## src/rtl/replication_decoder.sv

```systemverilog
// Serial decoder for the 6-bit replicated frame {a, {4{b0}}, c1}.
// Majority-votes the four replicas and hands fields out through a valid/ready register.
module replication_decoder #(
  parameter int CNT_W = 8
) (
  input  logic             clk,
  input  logic             rst,
  input  logic             in_valid,
  input  logic             in_sof,
  input  logic             in_bit,
  output logic             in_ready,
  output logic             out_valid,
  input  logic             out_ready,
  output logic             out_a,
  output logic             out_b0,
  output logic             out_c1,
  output logic             out_corrected,
  output logic             out_uncorrectable,
  output logic [CNT_W-1:0] corr_cnt,
  output logic [CNT_W-1:0] uncorr_cnt
);

  typedef enum logic [1:0] {
    IDLE,
    SHIFT,
    HOLD
  } state_t;

  state_t     state_q, state_d;
  logic [2:0] cnt_q, cnt_d;
  logic [5:0] sr_q, sr_d;
  logic       accept;
  logic       space;
  logic       load;
  logic [5:0] frame;
  logic [5:0] load_frame;
  logic [2:0] ones;
  logic       dec_b0;
  logic       dec_corr;
  logic       dec_unc;

  assign in_ready = (state_q != HOLD);
  assign accept   = in_valid && in_ready;
  assign space    = !out_valid || out_ready;
  assign frame    = {sr_q[4:0], in_bit};

  assign ones = {2'b0, load_frame[4]} + {2'b0, load_frame[3]}
              + {2'b0, load_frame[2]} + {2'b0, load_frame[1]};

  assign dec_b0   = (ones >= 3'd3);
  assign dec_unc  = (ones == 3'd2);
  assign dec_corr = (ones == 3'd1) || (ones == 3'd3);

  // Frame assembly state and bit counter
  always_ff @(posedge clk) begin
    if (rst) begin
      state_q <= IDLE;
      cnt_q   <= 3'd0;
      sr_q    <= 6'd0;
    end else begin
      state_q <= state_d;
      cnt_q   <= cnt_d;
      sr_q    <= sr_d;
    end
  end

  // Next state: collect bits, restart on sof, park a finished frame if output is busy
  always_comb begin
    state_d    = state_q;
    cnt_d      = cnt_q;
    sr_d       = sr_q;
    load       = 1'b0;
    load_frame = frame;
    unique case (state_q)
      IDLE: begin
        if (accept && in_sof) begin
          sr_d    = {5'd0, in_bit};
          cnt_d   = 3'd1;
          state_d = SHIFT;
        end
      end
      SHIFT: begin
        if (accept) begin
          if (in_sof) begin
            sr_d  = {5'd0, in_bit};
            cnt_d = 3'd1;
          end else if (cnt_q == 3'd5) begin
            sr_d  = frame;
            cnt_d = 3'd0;
            if (space) begin
              load    = 1'b1;
              state_d = IDLE;
            end else begin
              state_d = HOLD;
            end
          end else begin
            sr_d  = frame;
            cnt_d = cnt_q + 3'd1;
          end
        end
      end
      HOLD: begin
        load_frame = sr_q;
        if (space) begin
          load    = 1'b1;
          state_d = IDLE;
        end
      end
      default: begin
        state_d = IDLE;
      end
    endcase
  end

  // Output register: load decoded fields, drop valid once consumed
  always_ff @(posedge clk) begin
    if (rst) begin
      out_valid         <= 1'b0;
      out_a             <= 1'b0;
      out_b0            <= 1'b0;
      out_c1            <= 1'b0;
      out_corrected     <= 1'b0;
      out_uncorrectable <= 1'b0;
    end else if (load) begin
      out_valid         <= 1'b1;
      out_a             <= load_frame[5];
      out_b0            <= dec_b0;
      out_c1            <= load_frame[0];
      out_corrected     <= dec_corr;
      out_uncorrectable <= dec_unc;
    end else if (out_ready) begin
      out_valid <= 1'b0;
    end
  end

  // Saturating error counters, stepped on each output load
  always_ff @(posedge clk) begin
    if (rst) begin
      corr_cnt   <= '0;
      uncorr_cnt <= '0;
    end else if (load) begin
      if (dec_corr && (corr_cnt != '1)) begin
        corr_cnt <= corr_cnt + CNT_W'(1);
      end
      if (dec_unc && (uncorr_cnt != '1)) begin
        uncorr_cnt <= uncorr_cnt + CNT_W'(1);
      end
    end
  end

endmodule

```

## config.mk

```make
export PLATFORM = asap7
export DESIGN_NAME = replication_decoder
export DESIGN_NICKNAME = d
export VERILOG_FILES = /design/src/rtl/replication_decoder.sv
export SDC_FILE = /design/constraint.sdc
export NUM_CORES = 1
export LEC_CHECK = 0
export ABC_CLOCK_PERIOD_IN_PS = 427
export BUFFER_PORTS_ARGS = -buffer_cell BUFx2_ASAP7_75t_R
export CAP_MARGIN = 25
export CELL_PAD_IN_SITES_DETAIL_PLACEMENT = 1
export CELL_PAD_IN_SITES_GLOBAL_PLACEMENT = 1
export CORE_UTILIZATION = 45
export CORNER = BC
export CTS_CLUSTER_DIAMETER = 30
export CTS_CLUSTER_SIZE = 20
export DETAILED_ROUTE_END_ITERATION = 10
export GPL_TIMING_DRIVEN = 0
export PLACE_DENSITY = 0.88
export SYNTH_ARGS = -nofsm -noshare
export SYNTH_HDL_FRONTEND = slang
export SYNTH_SLANG_ARGS = --single-unit
export TNS_END_PERCENT = 30
```

## constraint.sdc

```tcl
# times in ps, capacitances in fF
create_clock -name clk -period 427 [get_ports clk]
set_input_delay 85.4 -clock clk [delete_from_list [all_inputs] [get_ports clk]]
set_output_delay 85.4 -clock clk [all_outputs]
set_load 5 [all_outputs]
```

# --- After elaboration in Yosys (flattened, before gate mapping) ---
# Cells that the tools add are included.
totals:
  input_bits: 6
  regBits: 33
  word_cells: 70
classes:
  muxes: 24
  magnitude_cmp: 1
  n_eq_ne: 14
  n_addsub: 6
  reduce_logical: 14
ops:
  columns: ["operator", "n"]
  rows:
  - ["6-bit 2-to-1 mux", 4]
  - ["8-bit by 1-bit adder with 8-bit output, second input constant", 2]
  - ["8-bit != test, second input constant", 2]
  - ["2-bit 2-to-1 mux", 6]
  - ["3-bit 2-to-1 mux", 4]
  - ["2-bit != test, second input constant", 6]
  - ["6-bit one-hot mux with 2 select lines", 1]
  - ["3-bit by 2-bit equality test with 1-bit output, second input constant", 2]
  - ["1-bit 2-to-1 mux", 6]
  - ["2-bit one-hot mux with 3 select lines", 1]
  - ["3-bit one-hot mux with 2 select lines", 1]
  - ["5-bit AND reduction", 1]
  - ["1-bit logical AND", 4]
  - ["2-bit AND reduction", 2]
  - ["2-bit nonzero test", 2]
  - ["2-bit by 1-bit adder with 3-bit output", 1]
  - ["3-bit by 1-bit adder with 3-bit output", 1]
  - ["3-bit by 1-bit adder with 3-bit output, second input constant", 1]
  - ["3-bit by 1-bit equality test with 1-bit output, second input constant", 1]
  - ["3-bit equality test, second input constant", 1]
  - ["3-bit by 2-bit greater-or-equal comparator with 1-bit output, second input constant", 1]
  - ["3-bit AND reduction", 1]
  - ["1-bit by 1-bit adder with 2-bit output", 1]
  - ["2-bit by 1-bit equality test with 1-bit output, second input constant", 1]
  - ["other kinds (5)", 6]

# --- Depth between registers and ports, before layout ---
# Gate-level depths: netlist (run 1).
depth:
  word_depth: 9
  ltp_mapped: 13

# --- Worst setup path before layout (run 1) ---
# Ideal clock, no wire load.
synth_timing:
  path_type: "register to register"
  startpoint: "reg state_q[1]"
  endpoint: "reg corr_cnt[6]"
  setup_time_ps: 10.1
  t_arrival_ps: 348.6
  stages_incl_launch_ff: 13
  setup_slack_ps: 68.3
  required_ps: 416.9
  path_buffers: 1
  path_cell_list: "DFFHQNx1 -> INVx1 -> AND2x2 -> INVx1 -> NAND2x1 -> OA21x2 -> FAx1 -> OA211x2 -> OR4x1 -> OR2x2 -> BUFx6f -> OR3x1 -> OA211x2"
synth_rtl:
  columns: ["element", "line_no", "source"]
  rows:
  - ["start, declared", "29", "state_t state_q, state_d;"]
  - ["start signal, assigned", "61", "state_q <= state_d;"]
  - ["2-bit != test", "42", "assign in_ready = (state_q != HOLD);"]
  - ["net in_ready", "11", "output logic in_ready,"]
  - ["1-bit logical AND", "43", "assign accept = in_valid && in_ready;"]
  - ["1-bit 2-to-1 mux", "83", "if (accept) begin"]
  - ["1-bit one-hot mux with 2 select lines", "74", "unique case (state_q)"]
  - ["2-bit AND reduction (no source line)", null, null]
  - ["end signal, assigned", "143", "corr_cnt <= corr_cnt + CNT_W'(1);"]
  - ["end, declared", "19", "output logic [CNT_W-1:0] corr_cnt,"]
# The timed path passes the listed nets, and every way through them passes these cells.
# A chain may end at the register's enable or synchronous reset.

# --- Final worst setup path (run 1) ---
layout_timing:
  startpoint: "reg state_q[1]"
  endpoint: "reg corr_cnt[6]"
layout_between:
  elab_chain_cells: 9
layout_rtl:
  columns: ["element", "line_no", "source"]
  rows:
  - ["2-bit equality test", "74", null]
  - ["6-bit 2-to-1 mux", "74", null]
  - ["1-bit by 1-bit adder with 2-bit output", "47", "assign ones = {2'b0, load_frame[4]} + {2'b0, load_frame[3]}"]
  - ["2-bit by 1-bit adder with 3-bit output", "48", "+ {2'b0, load_frame[2]} + {2'b0, load_frame[1]};"]
  - ["3-bit by 1-bit adder with 3-bit output", "48", null]
  - ["3-bit by 1-bit equality test with 1-bit output / 3-bit by 2-bit equality test with 1-bit output (equally long branches)", "52", "assign dec_corr = (ones == 3'd1) || (ones == 3'd3);"]
  - ["1-bit logical OR", "52", null]
  - ["1-bit logical AND", "142", "if (dec_corr && (corr_cnt != '1)) begin"]
  - ["2-bit AND reduction (no source line) *", null, null]
# Mark *: on every way between the ends. The rest lies on a longest branch, timed or not.

==> impl_metrics.toml, run 1 <==
[route]
viasPerCell = 6.279
antenna_left = 0
dr_wl_m3_microns = 226
wl_per_cell_microns = 1.583
first_pass_iters = 2
drc = 0
drt-total-wl_microns = 448
dr_wl_m4_microns = 26
vias = 1777
wl_m2_microns = 178
drt_iter0_markers = 25

[synthesis]
synth-seq-cells = 33
yosys_warnings = 1
synth_area_leaders = "DFFHQNx1 (38%), OA211x2 (5.6%), INVx1 (5.2%)"
synth_top_cell_by_area = "DFFHQNx1"
synth-compound-area-share_pct = 22.80
synth_fa_ha_area_share_pct = 0.8144
yosysUniqueCellTypes = 31
syn_area_sq_um = 25.06
mappedNetlistNets = 202
yosysSeqAreaShare_pct = 38.39
synth_top_area_share_pct = 38.39
synthXorXnorAreaFrac_pct = 0.6399
synth_comb_area_leader = "simple AND/OR/NAND/NOR gates"
synthSimpleGateAreaFrac_pct = 28.97
syn_avg_cell_area_sq_um = 0.1285
synth_cells = 195

[sta]
tns_ps = 0
max_freq_mhz = 2719
finalSetupViolCount = 0
fin_ws_ps = 59.16
tightest_slew_ps = 51.64
slew_viol_final = 0
finalCritPeriodShare_pct = 86.15
slew_headroom_pct = 83.86
hold_violations = 0
fin_worst_skew_ps = 2.681
rsz0062_at_grt = "no"
final.min_clock_period_ps = 367.8

[global_routing]
grt_use_total_pct = 6.557
grt_pass1_vias = 1732
grt_max_degree = 11
grt_pass1_wl_microns = 748
overflow = 0

[pwr]
max-vdd-ir-drop_uv = 2234
powerDensity_nw_per_um2 = 6862
power_mw = 0.2009
power.leakage_nw = 18.49

[layout]
antennaDiodeCount = 0
layout-drive-gt1-share_pct = 37.12
finalNonFillerCells = 283
area_growth_pct = 16.81
num-fill-cells = 399
nets = 237

[place]
place_congestion = 0.5192
pre_cts_ws_ps = 53.66
dpl.cell_count = 277
dpl.hpwl_microns = 348
portBuffers = 28

[die]
initial_utilization_pct = 46.47
die-area_sq_um = 89.53
die_y_microns = 9.462
die_w_microns = 9.462
coreArea_sq_um = 53.93
rows = 27
top_level_ports = 29

[clock_tree]
clockBufferDepth = 2
hold_buffers = 0
cts_resized = 0
postCtsSetupRepairBufs = 0
cts_max_level = 2
cts.sinks = 33
worstSkewPairLatency_ps = 37
cts_tree = "done"
clkTransAtPathRegs_ps = 21
cts_buffers = 5
cts_root_buf = "BUFx2"

[hold_path]
min_path_type = "register to register"

[setup_path]
endpoint_kind = "register"
required_ps = 464
crit_arrival_ps = 405
crit_fanout = 8
setup.worst_path.class = "register to register"
start_kind = "register"

[run]
maxCapViolations = 0

[run_status]
status = "complete, no violations"
==> report_power, final <==
group          switching [mW]  internal [mW]
combinational         0.00845        0.00549
sequential            0.00119          0.117
clock                  0.0375         0.0316
total                  0.0471          0.154
==> final cells by class <==
class	instances	area [sq um]	area share, %
repair buffers	28	2.041	6.972
well taps	54	1.575	5.378
clock buffers	6	0.5978	2.042
inverters	31	1.400	4.781
multi-input cells	124	13.34	45.57
flip-flops and latches	33	9.623	32.87
plain buffers	7	0.6998	2.390
==> flip-flops by register name (all words and copies together) (netlist names) <==
| register | cells |
|---|---|
| corr_cnt | 8 |
| uncorr_cnt | 8 |
| sr_q | 6 |
| cnt_q | 3 |
| state_q | 2 |
| out_a | 1 |
| out_b0 | 1 |
| out_c1 | 1 |
| out_corrected | 1 |
| out_uncorrectable | 1 |
| out_valid | 1 |
==> layer usage <==
metal / part of all wire [%] / up-vias / GRT usage (%)
M7: 0 / - / 0
M6: 0 / 0 / 0
M5: 3.6 / 0 / 2.803
M4: 5.8 / 19 / 1.850
M3: 50 / 68 / 13.45
M2: 40 / 952 / 13.76
M1: - / 738 / -
==> metrics by stage <==
stage / hold WS [ps] / util (%) / area (sq um)
3_3_place_gp: 40.03 / 53.18 / 28.68
3_5_place_dp: 40.27 / 53.18 / 28.68
6_report: 40.67 / 54.28 / 29.28
4_1_cts: 40.88 / 54.28 / 29.28
5_1_grt: 41.98 / 54.28 / 29.28
2_1_floorplan: 38.76 / - / 25.06
==> synth_stat cells (all sizes together) <==
master / instances
AND2: 11
AND3: 13
AND4: 2
AND5: 2
AO21: 6
AO22: 1
AOI21: 3
AOI211: 3
AOI221: 1
BUF: 7
DFFHQN: 33
FA: 1
INV: 31
NAND2: 14
NAND3: 3
NOR2: 7
NOR3: 1
OA21: 11
OA211: 12
OAI21: 5
OAI22: 6
OR2: 6
OR3: 6
OR4: 6
OR5: 3
XNOR2: 1
==> kinds of logic (layout without fill, tap and decap cells) <==
logic type | count (synthesis) | after routing
compound gates | 48 | 48
xor+xnor | 1 | 1
fa+ha+maj | 1 | 1
buf+inv | 38 | 72
flops | 33 | 33
simple gates | 74 | 74
==> final timing paths <==
check                           startpoint           to  slack (ps)  cells after the start
worst max-delay path            state_q[1]  corr_cnt[6]          59                     12
worst min-delay path                out_c1       out_c1          41                      1
worst max register to register  state_q[1]  corr_cnt[6]          59                     12
worst min register to register      out_c1       out_c1          41                      1
==> worst max-delay path, stage by stage, from the launching register on <==
cell and delay (ps):
DFFHQNx1 53, INVx1 23, AND2x2 27, INVx1 24
NAND2x1 13, OA21x2 20, FAx1 46, OA211x2 41
OR4x1 36, OR2x2 22, BUFx6f 14, OR3x1 24
OA211x2 24
==> cells in the final DEF (no fill, tap or decap), types with 5 or more instances in the layout <==
| cell type | synthesis | routed |
|---|---|---|
| OA21x2 | 11 | 11 |
| OR2x2 | 6 | 6 |
| AND3x1 | 13 | 13 |
| DFFHQNx1 | 33 | 33 |
| BUFx2 | 4 | 37 |
| OAI22x1 | 6 | 6 |
| OR4x1 | 6 | 6 |
| AO21x1 | 6 | 6 |
| INVx1 | 30 | 30 |
| OAI21x1 | 5 | 5 |
| NOR2x1 | 6 | 6 |
| OR3x1 | 6 | 6 |
| NAND2x1 | 14 | 14 |
| OA211x2 | 12 | 12 |
| AND2x2 | 11 | 11 |
No activity file was read; power rests on OpenSTA's default activity.
==> run 2: changes to the inputs <==
PLACE_DENSITY = 0.86   (was 0.88)
==> run 2 against run 1 <==
Combinational power about the same. Sequential cell count stayed put. Utilization rose by 0.43 points. Clock power grew 20%. Die area did not move. Highest routed layer unchanged. Register-to-register slack about the same. Maximum frequency rose by 0.20%. Clock-buffer cell count rose by 2. Final area grew 0.80%. Sequential share of layout area fell by 0.26 points. Non-clock buffer count did not move.
==> impl_metrics.toml, run 2 (same netlist as run 1, synthesis figures left out) <==
[pwr]
max-vdd-ir-drop_uv = 1427
powerDensity_nw_per_um2 = 7281
power.leakage_nw = 18.67

[clock_tree]
worstSkewPairLatency_ps = 38
cts_max_level = 2
clockBufferDepth = 2
cts_resized = 0
cts_buffers = 5
hold_buffers = 0
postCtsSetupRepairBufs = 0
clkTransAtPathRegs_ps = 23
cts.sinks = 33
cts_root_buf = "BUFx2"
cts_tree = "done"

[sta]
rsz0062_at_grt = "no"
final.min_clock_period_ps = 367.1
slew_viol_final = 0
tns_ps = 0
slew_headroom_pct = 83.11
hold_violations = 0
tightest_slew_ps = 54.05
finalCritPeriodShare_pct = 85.97
max_freq_mhz = 2724
finalSetupViolCount = 0
fin_worst_skew_ps = 2.812

[route]
viasPerCell = 6.295
drt_iter0_markers = 43
dr_wl_m4_microns = 32
drc = 0
drt-total-wl_microns = 456
wl_m2_microns = 180
first_pass_iters = 4
dr_wl_m3_microns = 221
wl_per_cell_microns = 1.600
top_layer_used = "M5"
vias = 1794
antenna_left = 0

[run]
maxCapViolations = 0

[setup_path]
setup.worst_path.class = "register to register"
start_kind = "register"
endpoint_kind = "register"
cpMaxStageDelayCell = "DFFHQNx1"
required_ps = 465
crit_arrival_ps = 405
path_cells = "INVx1 -> AND2x2 -> INVx1 -> NAND2x1 -> OA21x2 -> FAx1 -> OA211x2 -> OR4x1 -> OR2x2 -> BUFx6f -> OR3x1 -> OA211x2"
worst_path_largest_cell_delay_ps = 55
crit_fanout = 8
r2r_slack_ps = 60

[die]
initial_utilization_pct = 46.47
top_level_ports = 29
coreArea_sq_um = 53.93
die_w_microns = 9.462
die-area_sq_um = 89.53
rows = 27
die_y_microns = 9.462

[layout]
mostFrequentLayoutCells = "BUFx2 (37), DFFHQNx1 (33), INVx1 (30), NAND2x1 (14), AND3x1 (13)"
fin_util_pct = 54.72
antennaDiodeCount = 0
finalNonFillerCells = 285
nets = 237
mostFrequentLayoutCell = "BUFx2"
area_growth_pct = 17.74
reg_top3 = "corr_cnt x8, uncorr_cnt x8, sr_q x6"
layout-drive-gt1-share_pct = 37.66

[place]
dpl.cell_count = 277
place_congestion = 0.5135
portBuffers = 28
dpl.hpwl_microns = 354.8

[run_status]
status = "complete, no violations"

[global_routing]
grt_pass1_wl_microns = 767
grt_use_total_pct = 6.757
grt_max_degree = 11
overflow = 0
grt_pass1_vias = 1737

[hold_path]
min_path_type = "register to register"
run 2: cell types whose count changed in the layout (fill, tap and decap cells not counted), sizes merged:
cell	previous run	this run
BUF	41	43
run 2: power breakdown:
part	switching (mW)	internal, mW
Combinational	0.00841	0.00549
Sequential	0.00121	0.117
Clock	0.0404	0.0427
Total	0.0500	0.165
run 2: final timing paths:
kind | start | to | depth (start not counted)
max reg2reg | state_q[1] | corr_cnt[6] | 12
min reg2reg | out_c1 | out_c1 | 1
min | out_c1 | out_c1 | 1
max | state_q[1] | corr_cnt[6] | 12
run 2: routing by layer:
layer | vias up | GRT usage [%]
M4 | 21 | 2.405
M3 | 68 | 13.45
M6 | 0 | 0
M1 | 740 | -
M5 | 0 | 2.948
M7 | - | 0
M2 | 965 | 14.14
run 2: critical path: cells and delay by family (launching register included):
kind                       cells  cell delay (ps)
buffers and inverters          3               62
adders and majority gates      1               44
and+or+nand+nor                5              121
DFF                            1               55
AOI/OAI and AO/OA              3               83
run 2: area by class of cell:
cell class                 instances  area [sq um]
sequential                        33         9.623
fill                             403         24.42
multi-input combinational        124         13.34
inverter                          31         1.400
clock buffer                       8        0.8311
timing repair buffer              28         2.041
tap                               54         1.575
buffer                             7        0.6998
run 2: per-stage QoR:
| step | hold WS [ps] | total power [mW] | setup slack (ps) | area [sq um] |
|---|---|---|---|---|
| after global routing | 42.57 | 0.2197 | 46.55 | 29.51 |
| after CTS | 41.24 | 0.2165 | 61.38 | 29.51 |
| after floorplan | 38.76 | 0.1333 | 68.30 | 25.06 |
| after global placement | 40.33 | 0.1364 | 57.47 | 28.68 |
| after detailed placement | 40.21 | 0.1365 | 57.11 | 28.68 |
| final | 40.67 | 0.2149 | 59.90 | 29.51 |
==> run 3: changes to the inputs <==
CTS_BUF_LIST = BUFx16f_ASAP7_75t_R   (was default)
==> run 3 against run 2 <==
Die area stayed put. Clock-buffer cell count shrank 3. Non-clock buffer count unchanged. Total power grew 37%. Sequential share of layout area is 1.0 points lower. Final cell count did not move. Worst hold slack got worse by 0.16 ps. First-iteration DRC count fell by 26%. Global-route usage about the same. Critical path depth unchanged. Sequential cell count is the same.
==> impl_metrics.toml, run 3 (same netlist as run 1, synthesis figures left out) <==
[pwr]
internal-power_mw = 0.2328
swShare_pct = 21.13
power.share.sequential_pct = 40.7
max-vdd-ir-drop_uv = 3599
pwr-share-clk_pct = 54.6
power.leakage_nw = 19.77
powerDensity_nw_per_um2 = 9694
p_sw_mw = 0.06240
combPwrFrac_pct = 4.7

[layout]
reg_top3 = "corr_cnt x8, uncorr_cnt x8, sr_q x6"
mostFrequentLayoutCell = "DFFHQNx1"
nets = 237
layout-drive-gt1-share_pct = 37.66
mostFrequentLayoutCells = "DFFHQNx1 (33), BUFx2 (32), INVx1 (30), NAND2x1 (14), AND3x1 (13)"
antennaDiodeCount = 0
area_growth_pct = 21.52

[setup_path]
crit_arrival_ps = 395
r2r_slack_ps = 58
crit_fanout = 8
start_kind = "register"
required_ps = 453
setup.worst_path.class = "register to register"
endpoint_kind = "register"

[clock_tree]
cts.sinks = 33
worstSkewPairLatency_ps = 31
postCtsSetupRepairBufs = 0
cts_tree = "done"
cts_root_buf = "BUFx16f"
clkTransAtPathRegs_ps = 8
cts_max_level = 2
cts_buffers = 5
hold_buffers = 0
cts_resized = 0
clockBufferDepth = 2

[die]
rows = 27
coreArea_sq_um = 53.93
die_y_microns = 9.462
initial_utilization_pct = 46.47
die_w_microns = 9.462
die-area_sq_um = 89.53
top_level_ports = 29

[place]
dpl.hpwl_microns = 354.8
pre_cts_ws_ps = 57.11
place_congestion = 0.5135
portBuffers = 28

[sta]
finalSetupViolCount = 0
tns_ps = 0
fin_worst_skew_ps = 1.688
tightest_slew_ps = 53.79
final.min_clock_period_ps = 369.0
slew_headroom_pct = 83.19
hold_slack_ps = 40.51
max_freq_mhz = 2710
hold_violations = 0
finalCritPeriodShare_pct = 86.42
rsz0062_at_grt = "no"
slew_viol_final = 0
fin_ws_ps = 57.99

[route]
drc = 0
first_pass_iters = 4
vias = 1792
drt-total-wl_microns = 462
antenna_left = 0
wl_per_cell_microns = 1.621
viasPerCell = 6.288
drt_iter0_markers = 32

[global_routing]
grt_use_total_pct = 6.772
grt_max_degree = 11
overflow = 0
grt_pass1_vias = 1744
grt_pass1_wl_microns = 768

[hold_path]
min_path_type = "register to register"

[run_status]
status = "complete, no violations"

[run]
maxCapViolations = 0
==> run 3: changes by cell type in the layout (fill, tap and decap cells not counted) <==
cell     before  now
BUFx12        1    0
BUFx16f       0    5
INVx2         0    3
BUFx2        37   32
BUFx4f        3    1
==> run 3: layout make-up <==
class / count / area, sq um
timing repair buffer: 28 / 2.041
tap: 54 / 1.575
sequential: 33 / 9.623
buffer: 7 / 0.6998
fill: 399 / 23.47
clock buffer: 5 / 1.604
multi-input combinational: 124 / 13.34
clock inverter: 3 / 0.1750
inverter: 31 / 1.400
==> run 3: metal layers <==
metal | up-vias | global-route usage [%] | share of wire [%] | wire (microns)
M7 | - | 0 | 0 | 0
M6 | 0 | 0 | 0 | 0
M5 | 0 | 2.803 | 4.5 | 21
M4 | 21 | 2.544 | 7.1 | 33
M3 | 64 | 13.62 | 49 | 225
M2 | 967 | 14.00 | 39 | 182
M1 | 740 | - | - | -
==> run 3: critical path, cell delays in order (launching register included) <==
cell      delay (ps)
DFFHQNx1          51
INVx1             24
AND2x2            27
INVx1             24
NAND2x1           13
OA21x2            20
FAx1              44
OA211x2           40
OR4x1             36
OR2x2             22
BUFx6f            14
OR3x1             24
OA211x2           24
==> run 3: final timing paths <==
check             start           to  depth (start not counted)
max          state_q[1]  corr_cnt[6]                         12
min              out_c1       out_c1                          1
max reg2reg  state_q[1]  corr_cnt[6]                         12
min reg2reg      out_c1       out_c1                          1
==> run 3: stage by stage <==
stage | area, sq um | total power [mW] | utilization [%] | instances
after global placement | 28.68 | 0.1364 | 53.18 | 277
final | 30.46 | 0.2953 | 56.47 | 285
after detailed placement | 28.68 | 0.1365 | 53.18 | 277
after CTS | 30.46 | 0.2966 | 56.47 | 285
after floorplan | 25.06 | 0.1333 | - | 195
after global routing | 30.46 | 0.2999 | 56.47 | 285
==> run 3: power groups by stage <==
stage | Clock (mW) | Sequential (mW) | Combinational [mW]
6_report | 0.161 | 0.120 | 0.0139
3_5_place_dp | 0 | 0.123 | 0.0139
5_1_grt | 0.165 | 0.120 | 0.0146
4_1_cts | 0.163 | 0.120 | 0.0140
3_3_place_gp | 0 | 0.123 | 0.0138
2_1_floorplan | 0 | 0.122 | 0.0108
